### config.mk
export PLATFORM = asap7
export DESIGN_NAME = fu_wb_collector_flat
export DESIGN_NICKNAME = d
export VERILOG_FILES = /design/src/rtl/fu_wb_collector_pkg.sv /design/src/rtl/squash_if.sv /design/src/rtl/fu_wb_collector_wb_fifo.sv /design/src/rtl/fu_wb_collector.sv /design/src/flat_wrapper.sv
export SDC_FILE = /design/constraint.sdc
export NUM_CORES = 1
export LEC_CHECK = 0
export ABC_AREA = 0
export BUFFER_PORTS_ARGS = -buffer_cell BUFx2_ASAP7_75t_R
export CAP_MARGIN = 25
export CORE_UTILIZATION = 56
export CORNER = TC
export DETAILED_ROUTE_END_ITERATION = 12
export PLACE_DENSITY = 0.86
export SYNTH_ARGS = -nofsm -noshare
export SYNTH_HDL_FRONTEND = slang
export SYNTH_SLANG_ARGS = --single-unit
### constraint.sdc
# times in ps, capacitances in fF
create_clock -name clk -period 1070 [get_ports clk]
set_clock_uncertainty 20 [all_clocks]
set_input_delay 107 -clock clk [delete_from_list [all_inputs] [get_ports clk]]
set_output_delay 107 -clock clk [all_outputs]
set_load 0.5 [all_outputs]
### src/rtl/fu_wb_collector_pkg.sv
// Shared types for the functional-unit writeback collector.
//   fu_output_t   : one FU result (pc, instruction id, physical dest, value)
//   WB_*          : default collector sizing
//   fu_idx_t      : index of one FU result stream at the default NFU
//   wb_fifo_cnt_t : per-FIFO occupancy (0..DEPTH) at the default DEPTH
package fu_wb_collector_pkg;

    localparam int XLEN  = 32;
    localparam int ID_W  = 5;
    localparam int PRD_W = 6;

    typedef struct packed {
        logic [XLEN-1:0]  pc;
        logic [ID_W-1:0]  id;
        logic [PRD_W-1:0] prd;
        logic [XLEN-1:0]  rdval;
    } fu_output_t;

    localparam int WB_NFU   = 4;
    localparam int WB_DEPTH = 4;
    localparam int WB_SLACK = 1;

    typedef logic [$clog2(WB_NFU)-1:0] fu_idx_t;
    typedef logic [$clog2(WB_DEPTH):0] wb_fifo_cnt_t;

endpackage

### src/rtl/squash_if.sv
// Pipeline squash broadcast. The master raises valid for one or more cycles;
// every slave flushes its in-flight state at the following clock edge.
interface squash_if;
    logic valid;
    modport master (output valid);
    modport slave  (input  valid);
endinterface

### src/rtl/fu_wb_collector_wb_fifo.sv
// wb_fifo: single-stream result FIFO for one functional unit.
//   clk, rst    : clock, asynchronous active-high reset
//   flush       : drop all entries at the next edge (push/pop that cycle ignored)
//   push        : write push_data this edge (no ready upstream)
//   pop         : remove head this edge (ignored when empty)
//   head        : current head entry (valid when !empty)
//   empty       : FIFO holds no entries
//   full_hint   : registered (count >= DEPTH-SLACK), based on next-state count
//   overflow    : sticky, a push hit a full FIFO with no pop and was dropped
module wb_fifo
    import fu_wb_collector_pkg::*;
#(
    parameter int DEPTH = WB_DEPTH,
    parameter int SLACK = WB_SLACK
) (
    input  logic       clk,
    input  logic       rst,
    input  logic       flush,
    input  logic       push,
    input  fu_output_t push_data,
    input  logic       pop,
    output fu_output_t head,
    output logic       empty,
    output logic       full_hint,
    output logic       overflow
);

    localparam int PTR_W = $clog2(DEPTH);
    localparam int CNT_W = PTR_W + 1;
    localparam logic [CNT_W-1:0] CNT_MAX = CNT_W'(DEPTH);
    localparam logic [CNT_W-1:0] CNT_THR = CNT_W'(DEPTH - SLACK);

    fu_output_t       mem [DEPTH];
    logic [PTR_W-1:0] wr_ptr, rd_ptr;
    logic [CNT_W-1:0] cnt_q, cnt_d;
    logic             is_full, do_push, do_pop, drop;

    always_comb begin
        is_full = (cnt_q == CNT_MAX);
        do_pop  = pop && !flush && (cnt_q != '0);
        // A full FIFO still accepts a push when its head leaves the same edge.
        do_push = push && !flush && (!is_full || do_pop);
        drop    = push && !flush && is_full && !do_pop;
        cnt_d   = cnt_q;
        if (flush)
            cnt_d = '0;
        else if (do_push && !do_pop)
            cnt_d = cnt_q + 1'b1;
        else if (do_pop && !do_push)
            cnt_d = cnt_q - 1'b1;
    end

    always_ff @(posedge clk or posedge rst) begin
        if (rst) begin
            wr_ptr    <= '0;
            rd_ptr    <= '0;
            cnt_q     <= '0;
            full_hint <= 1'b0;
            overflow  <= 1'b0;
        end else begin
            if (flush) begin
                wr_ptr <= '0;
                rd_ptr <= '0;
            end else begin
                if (do_push) wr_ptr <= wr_ptr + 1'b1;
                if (do_pop)  rd_ptr <= rd_ptr + 1'b1;
            end
            cnt_q     <= cnt_d;
            full_hint <= (cnt_d >= CNT_THR);
            // Survives flush: a lost result is a hard error the core must see.
            if (drop) overflow <= 1'b1;
        end
    end

    // Storage carries no reset; an entry is only observable once pushed.
    always_ff @(posedge clk) begin
        if (do_push) mem[wr_ptr] <= push_data;
    end

    assign head  = mem[rd_ptr];
    assign empty = (cnt_q == '0);

endmodule

### src/rtl/fu_wb_collector.sv
// fu_wb_collector: buffers fire-and-forget FU result streams and round-robin
// arbitrates them onto one back-pressured writeback port.
//   clk, rst          : clock, asynchronous active-high reset
//   fuoutput_i        : per-FU result
//   fuoutput_i_valid  : per-FU result valid (no ready; accepted or flagged)
//   fu_full_o         : per-FU stop-issue hint
//   wb_o, wb_o_valid  : selected result (combinational from FIFO heads)
//   wb_i_ready        : consumer takes wb_o this cycle
//   overflow_o        : per-FU sticky drop flag (cleared by reset only)
//   squash_io         : squash_io.valid flushes all FIFOs and the arbiter
module fu_wb_collector
    import fu_wb_collector_pkg::*;
#(
    parameter int NFU   = WB_NFU,
    parameter int DEPTH = WB_DEPTH,
    parameter int SLACK = WB_SLACK
) (
    input  logic                 clk,
    input  logic                 rst,
    input  fu_output_t [NFU-1:0] fuoutput_i,
    input  logic [NFU-1:0]       fuoutput_i_valid,
    output logic [NFU-1:0]       fu_full_o,
    output fu_output_t           wb_o,
    output logic                 wb_o_valid,
    input  logic                 wb_i_ready,
    output logic [NFU-1:0]       overflow_o,
    squash_if.slave              squash_io
);

    localparam int IDX_W = (NFU > 1) ? $clog2(NFU) : 1;

    fu_output_t [NFU-1:0] head;
    logic [NFU-1:0]       empty;
    logic [NFU-1:0]       pop;
    logic [IDX_W-1:0]     rr_q, gnt, gnt_inc;
    logic                 any, fire, flush;

    assign flush = squash_io.valid;

    for (genvar g = 0; g < NFU; g++) begin : g_fu
        assign pop[g] = fire && (gnt == IDX_W'(g));

        wb_fifo #(
            .DEPTH (DEPTH),
            .SLACK (SLACK)
        ) u_fifo (
            .clk       (clk),
            .rst       (rst),
            .flush     (flush),
            .push      (fuoutput_i_valid[g]),
            .push_data (fuoutput_i[g]),
            .pop       (pop[g]),
            .head      (head[g]),
            .empty     (empty[g]),
            .full_hint (fu_full_o[g]),
            .overflow  (overflow_o[g])
        );
    end

    // First non-empty FIFO at or after rr_q, wrapping at NFU-1 -> 0.
    always_comb begin
        int idx;
        idx = 0;
        gnt = rr_q;
        any = 1'b0;
        for (int k = 0; k < NFU; k++) begin
            idx = int'(rr_q) + k;
            if (idx >= NFU) idx = idx - NFU;
            if (!any && !empty[idx]) begin
                gnt = IDX_W'(idx);
                any = 1'b1;
            end
        end
        gnt_inc = (int'(gnt) == NFU - 1) ? '0 : gnt + 1'b1;
    end

    assign wb_o_valid = any;
    assign wb_o       = any ? head[gnt] : '0;
    assign fire       = any && wb_i_ready;

    // While stalled, rr_q is parked on the current grant. A granted FIFO
    // cannot empty without a pop, so the search keeps landing on it even if
    // a FIFO earlier in the old search order becomes non-empty meanwhile;
    // that keeps wb_o stable without a separate grant lock. After the pop
    // rr_q advances past the grant, so the visible order is plain round robin.
    always_ff @(posedge clk or posedge rst) begin
        if (rst)
            rr_q <= '0;
        else if (flush)
            rr_q <= '0;
        else if (fire)
            rr_q <= gnt_inc;
        else if (any)
            rr_q <= gnt;
    end

endmodule

### src/flat_wrapper.sv
// flat-port wrapper written by rule: the top's interface ports become plain ports
module fu_wb_collector_flat import fu_wb_collector_pkg::*;
#(
    parameter int NFU   = WB_NFU,
    parameter int DEPTH = WB_DEPTH,
    parameter int SLACK = WB_SLACK
)
  (clk, rst, fuoutput_i, fuoutput_i_valid, fu_full_o, wb_o, wb_o_valid, wb_i_ready, overflow_o, squash_io_valid);
  squash_if squash_io_i ();
  input  logic clk;
  input  logic rst;
  input  fu_output_t [NFU-1:0] fuoutput_i;
  input  logic [NFU-1:0] fuoutput_i_valid;
  output logic [NFU-1:0] fu_full_o;
  output fu_output_t wb_o;
  output logic wb_o_valid;
  input  logic wb_i_ready;
  output logic [NFU-1:0] overflow_o;
  input wire logic [$bits(squash_io_i.valid)-1:0] squash_io_valid;
  assign squash_io_i.valid = squash_io_valid;
  fu_wb_collector #(.NFU(NFU), .DEPTH(DEPTH), .SLACK(SLACK)) u_core (.clk(clk), .rst(rst), .fuoutput_i(fuoutput_i), .fuoutput_i_valid(fuoutput_i_valid), .fu_full_o(fu_full_o), .wb_o(wb_o), .wb_o_valid(wb_o_valid), .wb_i_ready(wb_i_ready), .overflow_o(overflow_o), .squash_io(squash_io_i));
endmodule
* Word-level counts from Yosys, hierarchy flattened
Memory sizes are Yosys's and may differ from the RTL's.
Index checks and enable logic that the tools add are counted.
** Word-level totals
- Output and inout port bits :: 84
- Memories :: 4
- Bits in writable memories :: 1200
- Register bits after elaboration :: 38
- Logic and storage cells :: 217
- Bits of input ports :: 308
** Memories
- u_core.g_fu[0].u_fifo.mem :: depth 4, width 75, rd ports 1, clocked after memory_dff 0, write ports 1, RTL line fu_wb_collector_wb_fifo.sv:33 : fu_output_t mem [DEPTH];
- u_core.g_fu[1].u_fifo.mem :: depth 4, width 75, rd ports 1, clocked after memory_dff 0, write ports 1, RTL line fu_wb_collector_wb_fifo.sv:33
- u_core.g_fu[2].u_fifo.mem :: depth 4, width 75, rd ports 1, clocked after memory_dff 0, write ports 1, RTL line fu_wb_collector_wb_fifo.sv:33
- u_core.g_fu[3].u_fifo.mem :: depth 4, width 75, rd ports 1, clocked after memory_dff 0, write ports 1, RTL line fu_wb_collector_wb_fifo.sv:33
** Operators by class
- $lt $le $gt $ge :: 13
- Add/sub/neg operators :: 24
- Reduce and logical (&&, ||, !) cells :: 80
- Equality and inequality tests :: 8
- Muxes and demuxes :: 67
** Operators by type and width (number)
- 75-bit binary-select mux with 2-bit select :: 1
- 75-bit two-way mux :: 2
- 32-bit by 4-bit less-than comparator with 1-bit output (second input constant) :: 4
- 32-bit two-way mux :: 4
- 32-bit by 4-bit greater-or-equal comparator with 1-bit output (second input constant) :: 3
- 32-bit by 4-bit subtractor with 32-bit output (second input constant) :: 3
- 2-bit two-way mux :: 24
- 1-bit logical AND :: 40
- 3-bit two-way mux :: 12
- 1-bit two-way mux :: 20
- 2-bit by 1-bit adder with 2-bit output (second input constant) :: 9
- 1-bit zero test :: 18
- 2-bit nonzero test :: 8
- 3-bit nonzero test :: 5
- 3-bit by 1-bit adder with 3-bit output (second input constant) :: 4
- 3-bit equality test (second input constant) :: 4
- 3-bit by 2-bit greater-or-equal comparator with 1-bit output (second input constant) :: 4
- 3-bit zero test :: 4
- 3-bit by 1-bit subtractor with 3-bit output (second input constant) :: 4
- 1-bit binary-select mux with 2-bit select :: 4
- 2-bit by 2-bit adder with 3-bit output (second input constant) :: 2
- 2-bit by 1-bit equality test with 1-bit output (second input constant) :: 2
- 2-bit equality test (second input constant) :: 2
- 1-bit logical OR :: 4
- 5 further kinds :: 5

* Longest topological paths before layout
Gate-level depths: netlist of run 1.
- Word-level depth :: 27
- Depth in mapped cells :: 13
- Depth with buffers taken out :: 7

* Cells and area by module
Synthesis of run 1 repeated with hierarchy kept, for this count alone.
** Unflattened totals
- Cells, all modules :: 7769
- Area total of the unflattened synthesis :: 920.931 um^2
** By module, submodules not included
- wb_fifo at u_core.g_fu[1].u_fifo :: sequential area each 90.892 um^2, cells each 1827, area each 219.385 um^2, times used 1
- wb_fifo at u_core.g_fu[3].u_fifo :: sequential area each 90.892 um^2, cells each 1826, area each 219.181 um^2, times used 1
- wb_fifo at u_core.g_fu[0].u_fifo :: sequential area each 90.892 um^2, cells each 1826, area each 218.642 um^2, times used 1
- wb_fifo at u_core.g_fu[2].u_fifo :: sequential area each 90.892 um^2, cells each 1827, area each 217.825 um^2, times used 1
- fu_wb_collector :: sequential area each 0.758 um^2, cells each 463, area each 45.898 um^2, times used 1

* Worst setup path after synthesis of run 1
OpenSTA, ideal clock, no wires.
- Path type :: register -> output
- Start point :: reg u_core.g_fu[3].u_fifo.cnt_q[0]
- End point :: out wb_o[24] (netlist bit)
- Stages on the path, launching flop included :: 11
- Data required time :: 943.0 ps
- Path buffers :: 4
- Data arrival time :: 332.5 ps
- Path slack :: 610.5 ps
- Path through :: DFFASRHQNx1 -> BUFx6f -> AND3x2 -> AO221x1 -> AOI22x1 -> BUFx2 -> BUFx2 -> BUFx2 -> OR3x1 -> AND3x1 -> OA21x2
** RTL lines
- start: declaration :: RTL line fu_wb_collector_wb_fifo.sv:35 : logic [CNT_W-1:0] cnt_q, cnt_d;
- start signal: assignment :: RTL line fu_wb_collector_wb_fifo.sv:68 : cnt_q <= cnt_d;
- end: declaration :: RTL line flat_wrapper.sv:15 : output fu_output_t wb_o;

==> results of run 1 <==
[kinds of logic (layout without fill, tap and decap cells)]
logic type	count (synthesis)	after routing
adders and majority gates	1	1
and+or+nand+nor	2369	2369
buffers and inverters	1198	1458
AOI/OAI and AO/OA	1959	1959
DFF	1238	1238
other	1	38
xor gates and xnor gates	10	10
[cells in the final DEF (no fill, tap or decap), types with 4 or more instances in the layout]
cell            n
NOR2x1       1205
DFFHQNx1     1200
AO21x1       1036
BUFx2         650
INVx1         637
NAND2x1       621
OA211x2       615
OR3x1         316
AO21x2        180
AND3x1        172
OA21x2        106
BUFx16f        61
DFFASRHQNx1    38
TIEHIx1        38
BUFx3          31
AND2x2         17
BUFx10         16
BUFx4f         11
BUFx24         11
BUFx6f         11
AND4x1         10
XNOR2x2        10
INVx3          10
BUFx8           9
NAND3x1         7
OR4x1           7
AOI21x1         6
OR2x2           6
OAI21x1         6
INVx2           4
[power breakdown]
group | switching (mW) | internal [mW]
logic | 1.18 | 1.33
registers | 0.371 | 2.16
clock network | 0.490 | 0.516
total | 2.04 | 4.01
[worst max-delay path by stage]
stage          slack, ps  endpoint  cells past startpoint                            start
3_5_place_dp         403  wb_o[37]                      8   u_core.g_fu[2].u_fifo.cnt_q[1]
4_1_cts              279  wb_o[37]                      8   u_core.g_fu[2].u_fifo.cnt_q[1]
2_1_floorplan        610  wb_o[24]                     10   u_core.g_fu[3].u_fifo.cnt_q[0]
5_1_grt              261  wb_o[72]                      8   u_core.g_fu[2].u_fifo.cnt_q[1]
6_report             268  wb_o[58]                      8  u_core.g_fu[0].u_fifo.rd_ptr[1]
3_3_place_gp         399  wb_o[37]                      8   u_core.g_fu[3].u_fifo.cnt_q[0]
[flip-flops by register name, summed over array words and instances, names as in the netlist]
signal / flops
u_core.g_fu.u_fifo.overflow: 4
u_core.g_fu.u_fifo.full_hint: 4
u_core.g_fu.u_fifo.wr_ptr: 8
u_core.g_fu.u_fifo.cnt_q: 12
u_core.rr_q: 2
u_core.g_fu.u_fifo.mem: 1200
u_core.g_fu.u_fifo.rd_ptr: 8
[metal layers]
layer	part of all wire, %	wire, um
M7	0	0
M3	44	9140
M6	0	0
M4	17	3520
M2	35	7220
M5	3.7	759
[area by class of cell]
| cell class | count | area, sq um | share of cell area (%) |
|---|---|---|---|
| clock inverter | 17 | 2.48 | 0.277 |
| timing repair buffer | 700 | 56.3 | 6.29 |
| multi-input combinational | 4339 | 405 | 45.3 |
| tap | 358 | 10.4 | 1.17 |
| tie | 38 | 1.66 | 0.186 |
| inverter | 641 | 28.1 | 3.14 |
| sequential | 1238 | 364 | 40.7 |
| clock buffer | 100 | 25.9 | 2.90 |
==> results.cfg, run 1 <==
[timing]
max_clock_freq_mhz = 1250
fin_crit_sh_pct = 75.0
hold_viol = 0
worst_pin_slew_ps = 384
grt_setup_unrepaired = no
finalWorstSetupSlack_ps = 268
hold_slack_ps = 7.15
period_minus_slack_ps = 802
finalSetupViolCount = 0
maxSlewHeadroom_pct = -20.1
drv_slew = 62
setup_tns_ps = 0

[critical_path]
slowest_stage = OA211x2
worstPathRequired_ps = 943
path_class = reg -> out
crit_chain = BUFx3, INVx2, BUFx3, OA211x2, OR3x1, AND3x1, OA21x2, BUFx2
crit_family = buffers and inverters
slowest_delay_ps = 88
ff2ff_path_depth = 9
end_kind = output pin
r2r-start = u_core.g_fu[3].u_fifo.cnt_q[1]
start_kind = flip-flop
path_buf_inv = 4
critPathMostFrequentCell = BUFx3
r2r-end = u_core.g_fu[2].u_fifo.mem[2][56]
cp.arrival_ps = 675
crit_fanout = 76
rrSetupSlack_ps = 323

[global_routing]
grt_pass1_wl_mm = 29.9
grt_use_m2_pct = 34.0
grt-busiest-layer = M2
grt_max_degree = 195
gr-usage-all-layers_pct = 14.3
grt-ovfl-total = 0
use_m4_pct = 6.75
grtUsagem3_pct = 26.4
grt_pass1_vias = 50700

[clocking]
path_clk_slew_ps = 19
cts_made_buffers = 66
cts_tree = built
root_buffer = BUFx8
cts_max_level = 3
cts_buffer_depth = 3
postCtsSetupBuffers = 0
post_cts_resized = 0
clkLatencyLatePin_ps = 109
cts-hold-fix-buffers = 227
cts_num_sinks = 1238

[detailed_routing]
final_antenna_net_count = 0
via_count = 59700
avgRoutedWirePerCell_um = 2.78
drcViolationCount = 0
wirelength_mm = 20.6
drt-pass1-iter-count = 6
via_per_inst = 8.03
drt_iter0_drc = 1732

[yosys]
synth_comb_area_leader = simple AND/OR/NAND/NOR gates
yosysTopAreaCell = DFFHQNx1
synth_cell_types = 38
ys.flop_type = DFFHQNx1
ys_warn_count = 1
yosysMostFrequentCell = NOR2x1
synth_top_cell_area_share_pct = 41.4
ys_top_cells_by_area = DFFHQNx1, NOR2x1, AO21x1
synthCells = 6776
synth_commonest_cells = NOR2x1, DFFHQNx1, AO21x1
ys_ff_latch = 1238
async_flop_share_pct = 3.07
synth-seq-area-share_pct = 43.1
avgSynthCellArea_sq_um = 0.125
synthXorXnorAreaFrac_pct = 0.190
synth_fa_ha_area_share_pct = 0.0155
synth_simple_gate_area_share_pct = 24.6
synth_area_sq_um = 846
synth_compound_area_share_pct = 23.0

[die]
core_sq_um = 1500
rows = 143
die_h_um = 40.9
num_io_pins = 392
die_x_um = 40.9
dieArea_sq_um = 1670
initial_core_util_pct = 56.4

[layout]
final_cells = 7431
drive_above_1_share_pct = 24.9
nNetsFinal = 7332
area_growth_pct = 5.69
finalInstanceArea_sq_um = 894
n_antenna_cell = 0
nFillCells = 7074
utilization_pct = 59.6

[hold_path]
min_from = fuoutput_i[261]
hold_path_class = in -> reg
min_to = u_core.g_fu[3].u_fifo.mem[1][36]
hold_depth = 2

[power_and_ir_drop]
power_leakage_nw = 728
ir_drop_uv = 3580
power_mw = 6.04
power.density_nw_per_um2 = 6760

[placement]
placed_cell_area_sq_um = 845
dpl.cell_count = 7059
io_buffers = 391
dpl.hpwl_mm = 14.0
place_congestion = 0.619
dp_slack_ps = 403

[status]
status = finished with violations
violations = slew limit

[flow_run]
cap_viol_max_count = 0
(Power assumes the default switching activity.)
==> run 2: changes to the inputs <==
- clock period: 1070 -> 760 ps (I/O delays scaled with it)
==> results.cfg, run 2 (synthesized netlist as in run 1, its figures left out) <==
[status]
status = finished with violations
violations = slew limit

[clocking]
path_clk_slew_ps = 22
postCtsSetupBuffers = 0
cts-hold-fix-buffers = 688
post_cts_resized = 0
clkLatencyLatePin_ps = 109
cts_tree = built
cts_made_buffers = 66
cts_buffer_depth = 3
cts_max_level = 3
root_buffer = BUFx8
cts_num_sinks = 1238

[placement]
placed_cell_area_sq_um = 849
io_buffers = 391
place_congestion = 0.614
dpl.hpwl_mm = 15.3

[layout]
largest_register_ffs = 1200
finalInstanceArea_sq_um = 928
utilization_pct = 61.9
drive_above_1_share_pct = 29.5
final_common_cell = NOR2x1
nNetsFinal = 7794
largest-register = u_core.g_fu.u_fifo.mem
nFillCells = 7143
n_antenna_cell = 0
final_cell_mix = NOR2x1, DFFHQNx1, BUFx2, AO21x1, INVx1
top_regs = u_core.g_fu.u_fifo.mem: 1200 flops, u_core.g_fu.u_fifo.cnt_q: 12 flops
area_growth_pct = 9.67

[detailed_routing]
drcViolationCount = 0
wirelength_mm = 22.1
via_count = 62500
final_antenna_net_count = 0
drt_iter0_drc = 1931
avgRoutedWirePerCell_um = 2.80
drt-pass1-iter-count = 4
via_per_inst = 7.92

[critical_path]
r2r-start = u_core.g_fu[3].u_fifo.cnt_q[0]
r2r-end = u_core.g_fu[1].u_fifo.mem[0][14]
crit_fanout = 141
rrSetupSlack_ps = 163
path_class = reg -> out
worstPathRequired_ps = 664
end_kind = output pin
ff2ff_path_depth = 9
start_kind = flip-flop
cp.arrival_ps = 625

[power_and_ir_drop]
power_mw = 8.55
clockPowerShare_pct = 16.5
p_sw_mw = 2.87
seqPwrFrac_pct = 41.7
power_leakage_nw = 761
pwr-share-comb_pct = 41.9
p_sw_share_pct = 33.6
ir_drop_uv = 4850
power.density_nw_per_um2 = 9220
p_int_mw = 5.68

[hold_path]
min_from = fuoutput_i[295]
min_to = u_core.g_fu[3].u_fifo.mem[0][70]
hold_path_class = in -> reg
hold_depth = 4

[timing]
hold_viol = 0
drv_slew = 138
finalSetupViolCount = 0
max_clock_freq_mhz = 1390
setup_tns_ps = 0
worst_pin_slew_ps = 489
maxSlewHeadroom_pct = -52.7
fin_crit_sh_pct = 94.8
period_minus_slack_ps = 721
grt_setup_unrepaired = no

[global_routing]
grt_max_degree = 301
gr-usage-all-layers_pct = 15.4
grt_pass1_wl_mm = 32.0
grt-ovfl-total = 0
grt_pass1_vias = 54000

[die]
dieArea_sq_um = 1670
die_x_um = 40.9
core_sq_um = 1500
die_h_um = 40.9
num_io_pins = 392
initial_core_util_pct = 56.4
rows = 143

[flow_run]
cap_viol_max_count = 0
run 2: cell types whose count changed in the layout (fill, tap and decap cells not counted), moves of 4 or more:
cell / previous run / this run
BUFx2: 650 / 1091
BUFx6f: 11 / 32
BUFx10: 16 / 22
BUFx24: 11 / 6
CKINVDCx5p33: 0 / 4
INVx3: 10 / 6
run 2: critical path, cell delays in order (launching register included):
cell         delay, ps
DFFASRHQNx1         85
BUFx10              46
OA211x2            125
OR3x1               37
AND3x1              22
OA21x2              28
BUFx2               21
run 2: layout make-up:
| cell class | instances | area, sq um | share of cell area [%] |
|---|---|---|---|
| flip-flops and latches | 1238 | 364 | 39.3 |
| well taps | 358 | 10.4 | 1.13 |
| clock inverters | 15 | 2.33 | 0.251 |
| clock buffers | 100 | 25.9 | 2.79 |
| tie cells | 38 | 1.66 | 0.179 |
| multi-input cells | 4339 | 405 | 43.6 |
| inverters | 641 | 28.1 | 3.03 |
| repair buffers | 1162 | 90.2 | 9.72 |
run 2: worst max-delay path by stage:
stage	from	endpoint	slack, ps
after global placement	u_core.g_fu[3].u_fifo.cnt_q[0]	wb_o[67]	207
after CTS	u_core.g_fu[3].u_fifo.cnt_q[0]	wb_o[52]	83
after detailed placement	u_core.g_fu[3].u_fifo.cnt_q[0]	wb_o[52]	203
after floorplan	u_core.g_fu[3].u_fifo.cnt_q[0]	wb_o[24]	331
after global routing	u_core.g_fu[3].u_fifo.cnt_q[0]	wb_o[47]	46
final	u_core.g_fu[2].u_fifo.rd_ptr[0]	wb_o[63]	39
run 2: power groups by stage:
stage | sequential (mW) | combinational, mW | clock [mW]
floorplan | 3.57 | 2.78 | 0
global placement | 3.61 | 3.39 | 0
detailed placement | 3.62 | 3.42 | 0
CTS | 3.56 | 3.52 | 1.40
global route | 3.60 | 3.71 | 1.45
finish | 3.56 | 3.58 | 1.41
run 2: routing by layer:
| layer | track usage [%] | wire length (um) | vias to the layer above |
|---|---|---|---|
| M4 | 7.40 | 3940 | 454 |
| M5 | 3.63 | 776 | 12 |
| M3 | 29.2 | 10000 | 5009 |
| M1 | - | - | 23700 |
| M6 | 0 | 9 | 2 |
| M2 | 35.6 | 7360 | 33400 |
| M7 | 0 | 5 | - |
run 2: through the flow:
stage,worst slack (ps),instances,hold WS [ps]
finish,39.4,7891,8.37
global route,46.1,7891,0.104
CTS,82.9,7888,0.0219
detailed placement,203,7085,35.4
global placement,207,7085,35.6
floorplan,331,6813,33.7
==> run 3: changes to the inputs <==
- clock period: 760 -> 790 ps (I/O delays scaled with it)
==> results.cfg, run 3 (synthesized netlist as in run 1, its figures left out) <==
[status]
status = finished with violations
violations = slew limit

[timing]
hold_viol = 0
finalSetupViolCount = 0
max_clock_freq_mhz = 1440
fin_crit_sh_pct = 88.0
period_minus_slack_ps = 695
maxSlewHeadroom_pct = -23.5
grt_setup_unrepaired = no
drv_slew = 139
setup_tns_ps = 0
finalWorstSetupSlack_ps = 94.6
worst_pin_slew_ps = 395

[global_routing]
gr-usage-all-layers_pct = 13.9
grt_pass1_vias = 53100
grtUsagem3_pct = 27.2
use_m4_pct = 4.34
grt-busiest-layer = M2
grt-ovfl-total = 0
grt_pass1_wl_mm = 29.6
grt_max_degree = 163
grt_use_m2_pct = 33.4

[layout]
nNetsFinal = 7728
largest-register = u_core.g_fu.u_fifo.mem
largest_register_ffs = 1200
multi_input_area_sq_um = 405
drive_above_1_share_pct = 28.9
final_cell_mix = NOR2x1, DFFHQNx1, AO21x1, BUFx2, INVx1
area_growth_pct = 9.43
n_antenna_cell = 0
nFillCells = 7097
top_regs = u_core.g_fu.u_fifo.mem: 1200 flops, u_core.g_fu.u_fifo.cnt_q: 12 flops
final_common_cell = NOR2x1
seqCellArea_sq_um = 364

[clocking]
clkLatencyLatePin_ps = 104
root_buffer = BUFx8
cts_buffer_depth = 3
path_clk_slew_ps = 18
cts_tree = built
post_cts_resized = 0
cts_max_level = 3
cts_made_buffers = 67
cts_num_sinks = 1238

[detailed_routing]
avgRoutedWirePerCell_um = 2.56
wirelength_mm = 20.0
via_count = 60900
via_per_inst = 7.78
final_antenna_net_count = 0
drt_iter0_drc = 1615
drcViolationCount = 0
drt-pass1-iter-count = 6

[die]
core_sq_um = 1500
initial_core_util_pct = 56.4
num_io_pins = 392
die_x_um = 40.9
die_h_um = 40.9
rows = 143
dieArea_sq_um = 1670

[critical_path]
path_buf_inv = 2
slowest_delay_ps = 99
slowest_stage = DFFASRHQNx1
crit_fanout = 105
crit_chain = NAND3x2, AO221x1, AOI22x1, BUFx6f, OR3x1, AND3x1, OA21x2, BUFx2
end_kind = output pin
path_class = reg -> out
worstPathRequired_ps = 691
cp.arrival_ps = 596
start_kind = flip-flop
crit_family = simple AND/OR/NAND/NOR gates

[placement]
io_buffers = 391
place_congestion = 0.577
dp_slack_ps = 201
dpl.hpwl_mm = 13.5

[hold_path]
hold_path_class = in -> reg

[flow_run]
cap_viol_max_count = 0

[power_and_ir_drop]
ir_drop_uv = 6090
power_leakage_nw = 763
power.density_nw_per_um2 = 8960
[run 3: changes by cell type in the layout (fill, tap and decap cells not counted)]
cell,previous run,this run
BUFx4f,9,11
BUFx3,32,38
INVx2,4,5
BUFx24,6,14
BUFx2,1091,1018
BUFx6f,32,36
INVx3,6,0
INVx6,1,0
INVx5,2,3
CKINVDCx5p33,4,1
BUFx10,22,21
[run 3: stage by stage]
step / utilization (%) / hold slack, ps / power (mW) / area, sq um / instances
after global placement: 56.6 / 36.1 / 6.73 / 849 / 7090
final: 61.8 / 10.0 / 8.29 / 926 / 7829
after CTS: 61.6 / 0.0714 / 8.24 / 924 / 7821
after global routing: 61.8 / 0.215 / 8.51 / 926 / 7829
after detailed placement: 56.6 / 36.1 / 6.77 / 849 / 7090
after floorplan: - / 33.7 / 6.11 / 848 / 6813
[run 3: report_power, final]
group,total [mW],internal [mW],leakage (nW),switching [mW]
Clock,1.45,0.799,47.1,0.655
Combinational,3.41,1.83,437,1.57
Sequential,3.43,2.93,278,0.501
Total,8.29,5.56,763,2.73
[run 3: per-layer routing]
metal,wire (um),up-vias,part of all wire [%]
M2,7100,32500,35
M1,-,23600,-
M7,0,-,0
M5,742,6,3.7
M6,0,0,0
M3,9260,4388,46
M4,2910,400,15
[run 3: cell type report]
cell class	instances	share of cell area [%]
clock buffer	113	3.23
clock inverter	7	0.106
inverter	641	3.03
multi-input combinational	4339	43.7
sequential	1238	39.4
tap	358	1.13
tie	38	0.180
timing repair buffer	1095	9.24
[run 3: worst paths after layout]
kind,depth (start not counted),slack [ps],start,to
min in group asynchronous,4,20,rst,u_core.g_fu[3].u_fifo.overflow
worst max register to register,10,155,u_core.g_fu[3].u_fifo.cnt_q[0],u_core.g_fu[1].u_fifo.mem[1][67]
max in group asynchronous,4,690,rst,u_core.g_fu[2].u_fifo.overflow
worst max-delay path,8,95,u_core.g_fu[2].u_fifo.cnt_q[1],wb_o[41]
worst min register to register,1,35,u_core.g_fu[3].u_fifo.overflow,u_core.g_fu[3].u_fifo.overflow
worst min-delay path,3,10,fuoutput_i[195],u_core.g_fu[2].u_fifo.mem[3][45]
[run 3: what timing repair did]
action / in CTS / in global routing
setup buffers: 0 / 0
endpoints found under the hold margin: 1244 / 7
hold buffers: 611 / 5
[run 3: tightest hold or removal path, stage by stage]
cell and delay (ps):
BUFx2 19, BUFx2 23, AO21x2 25
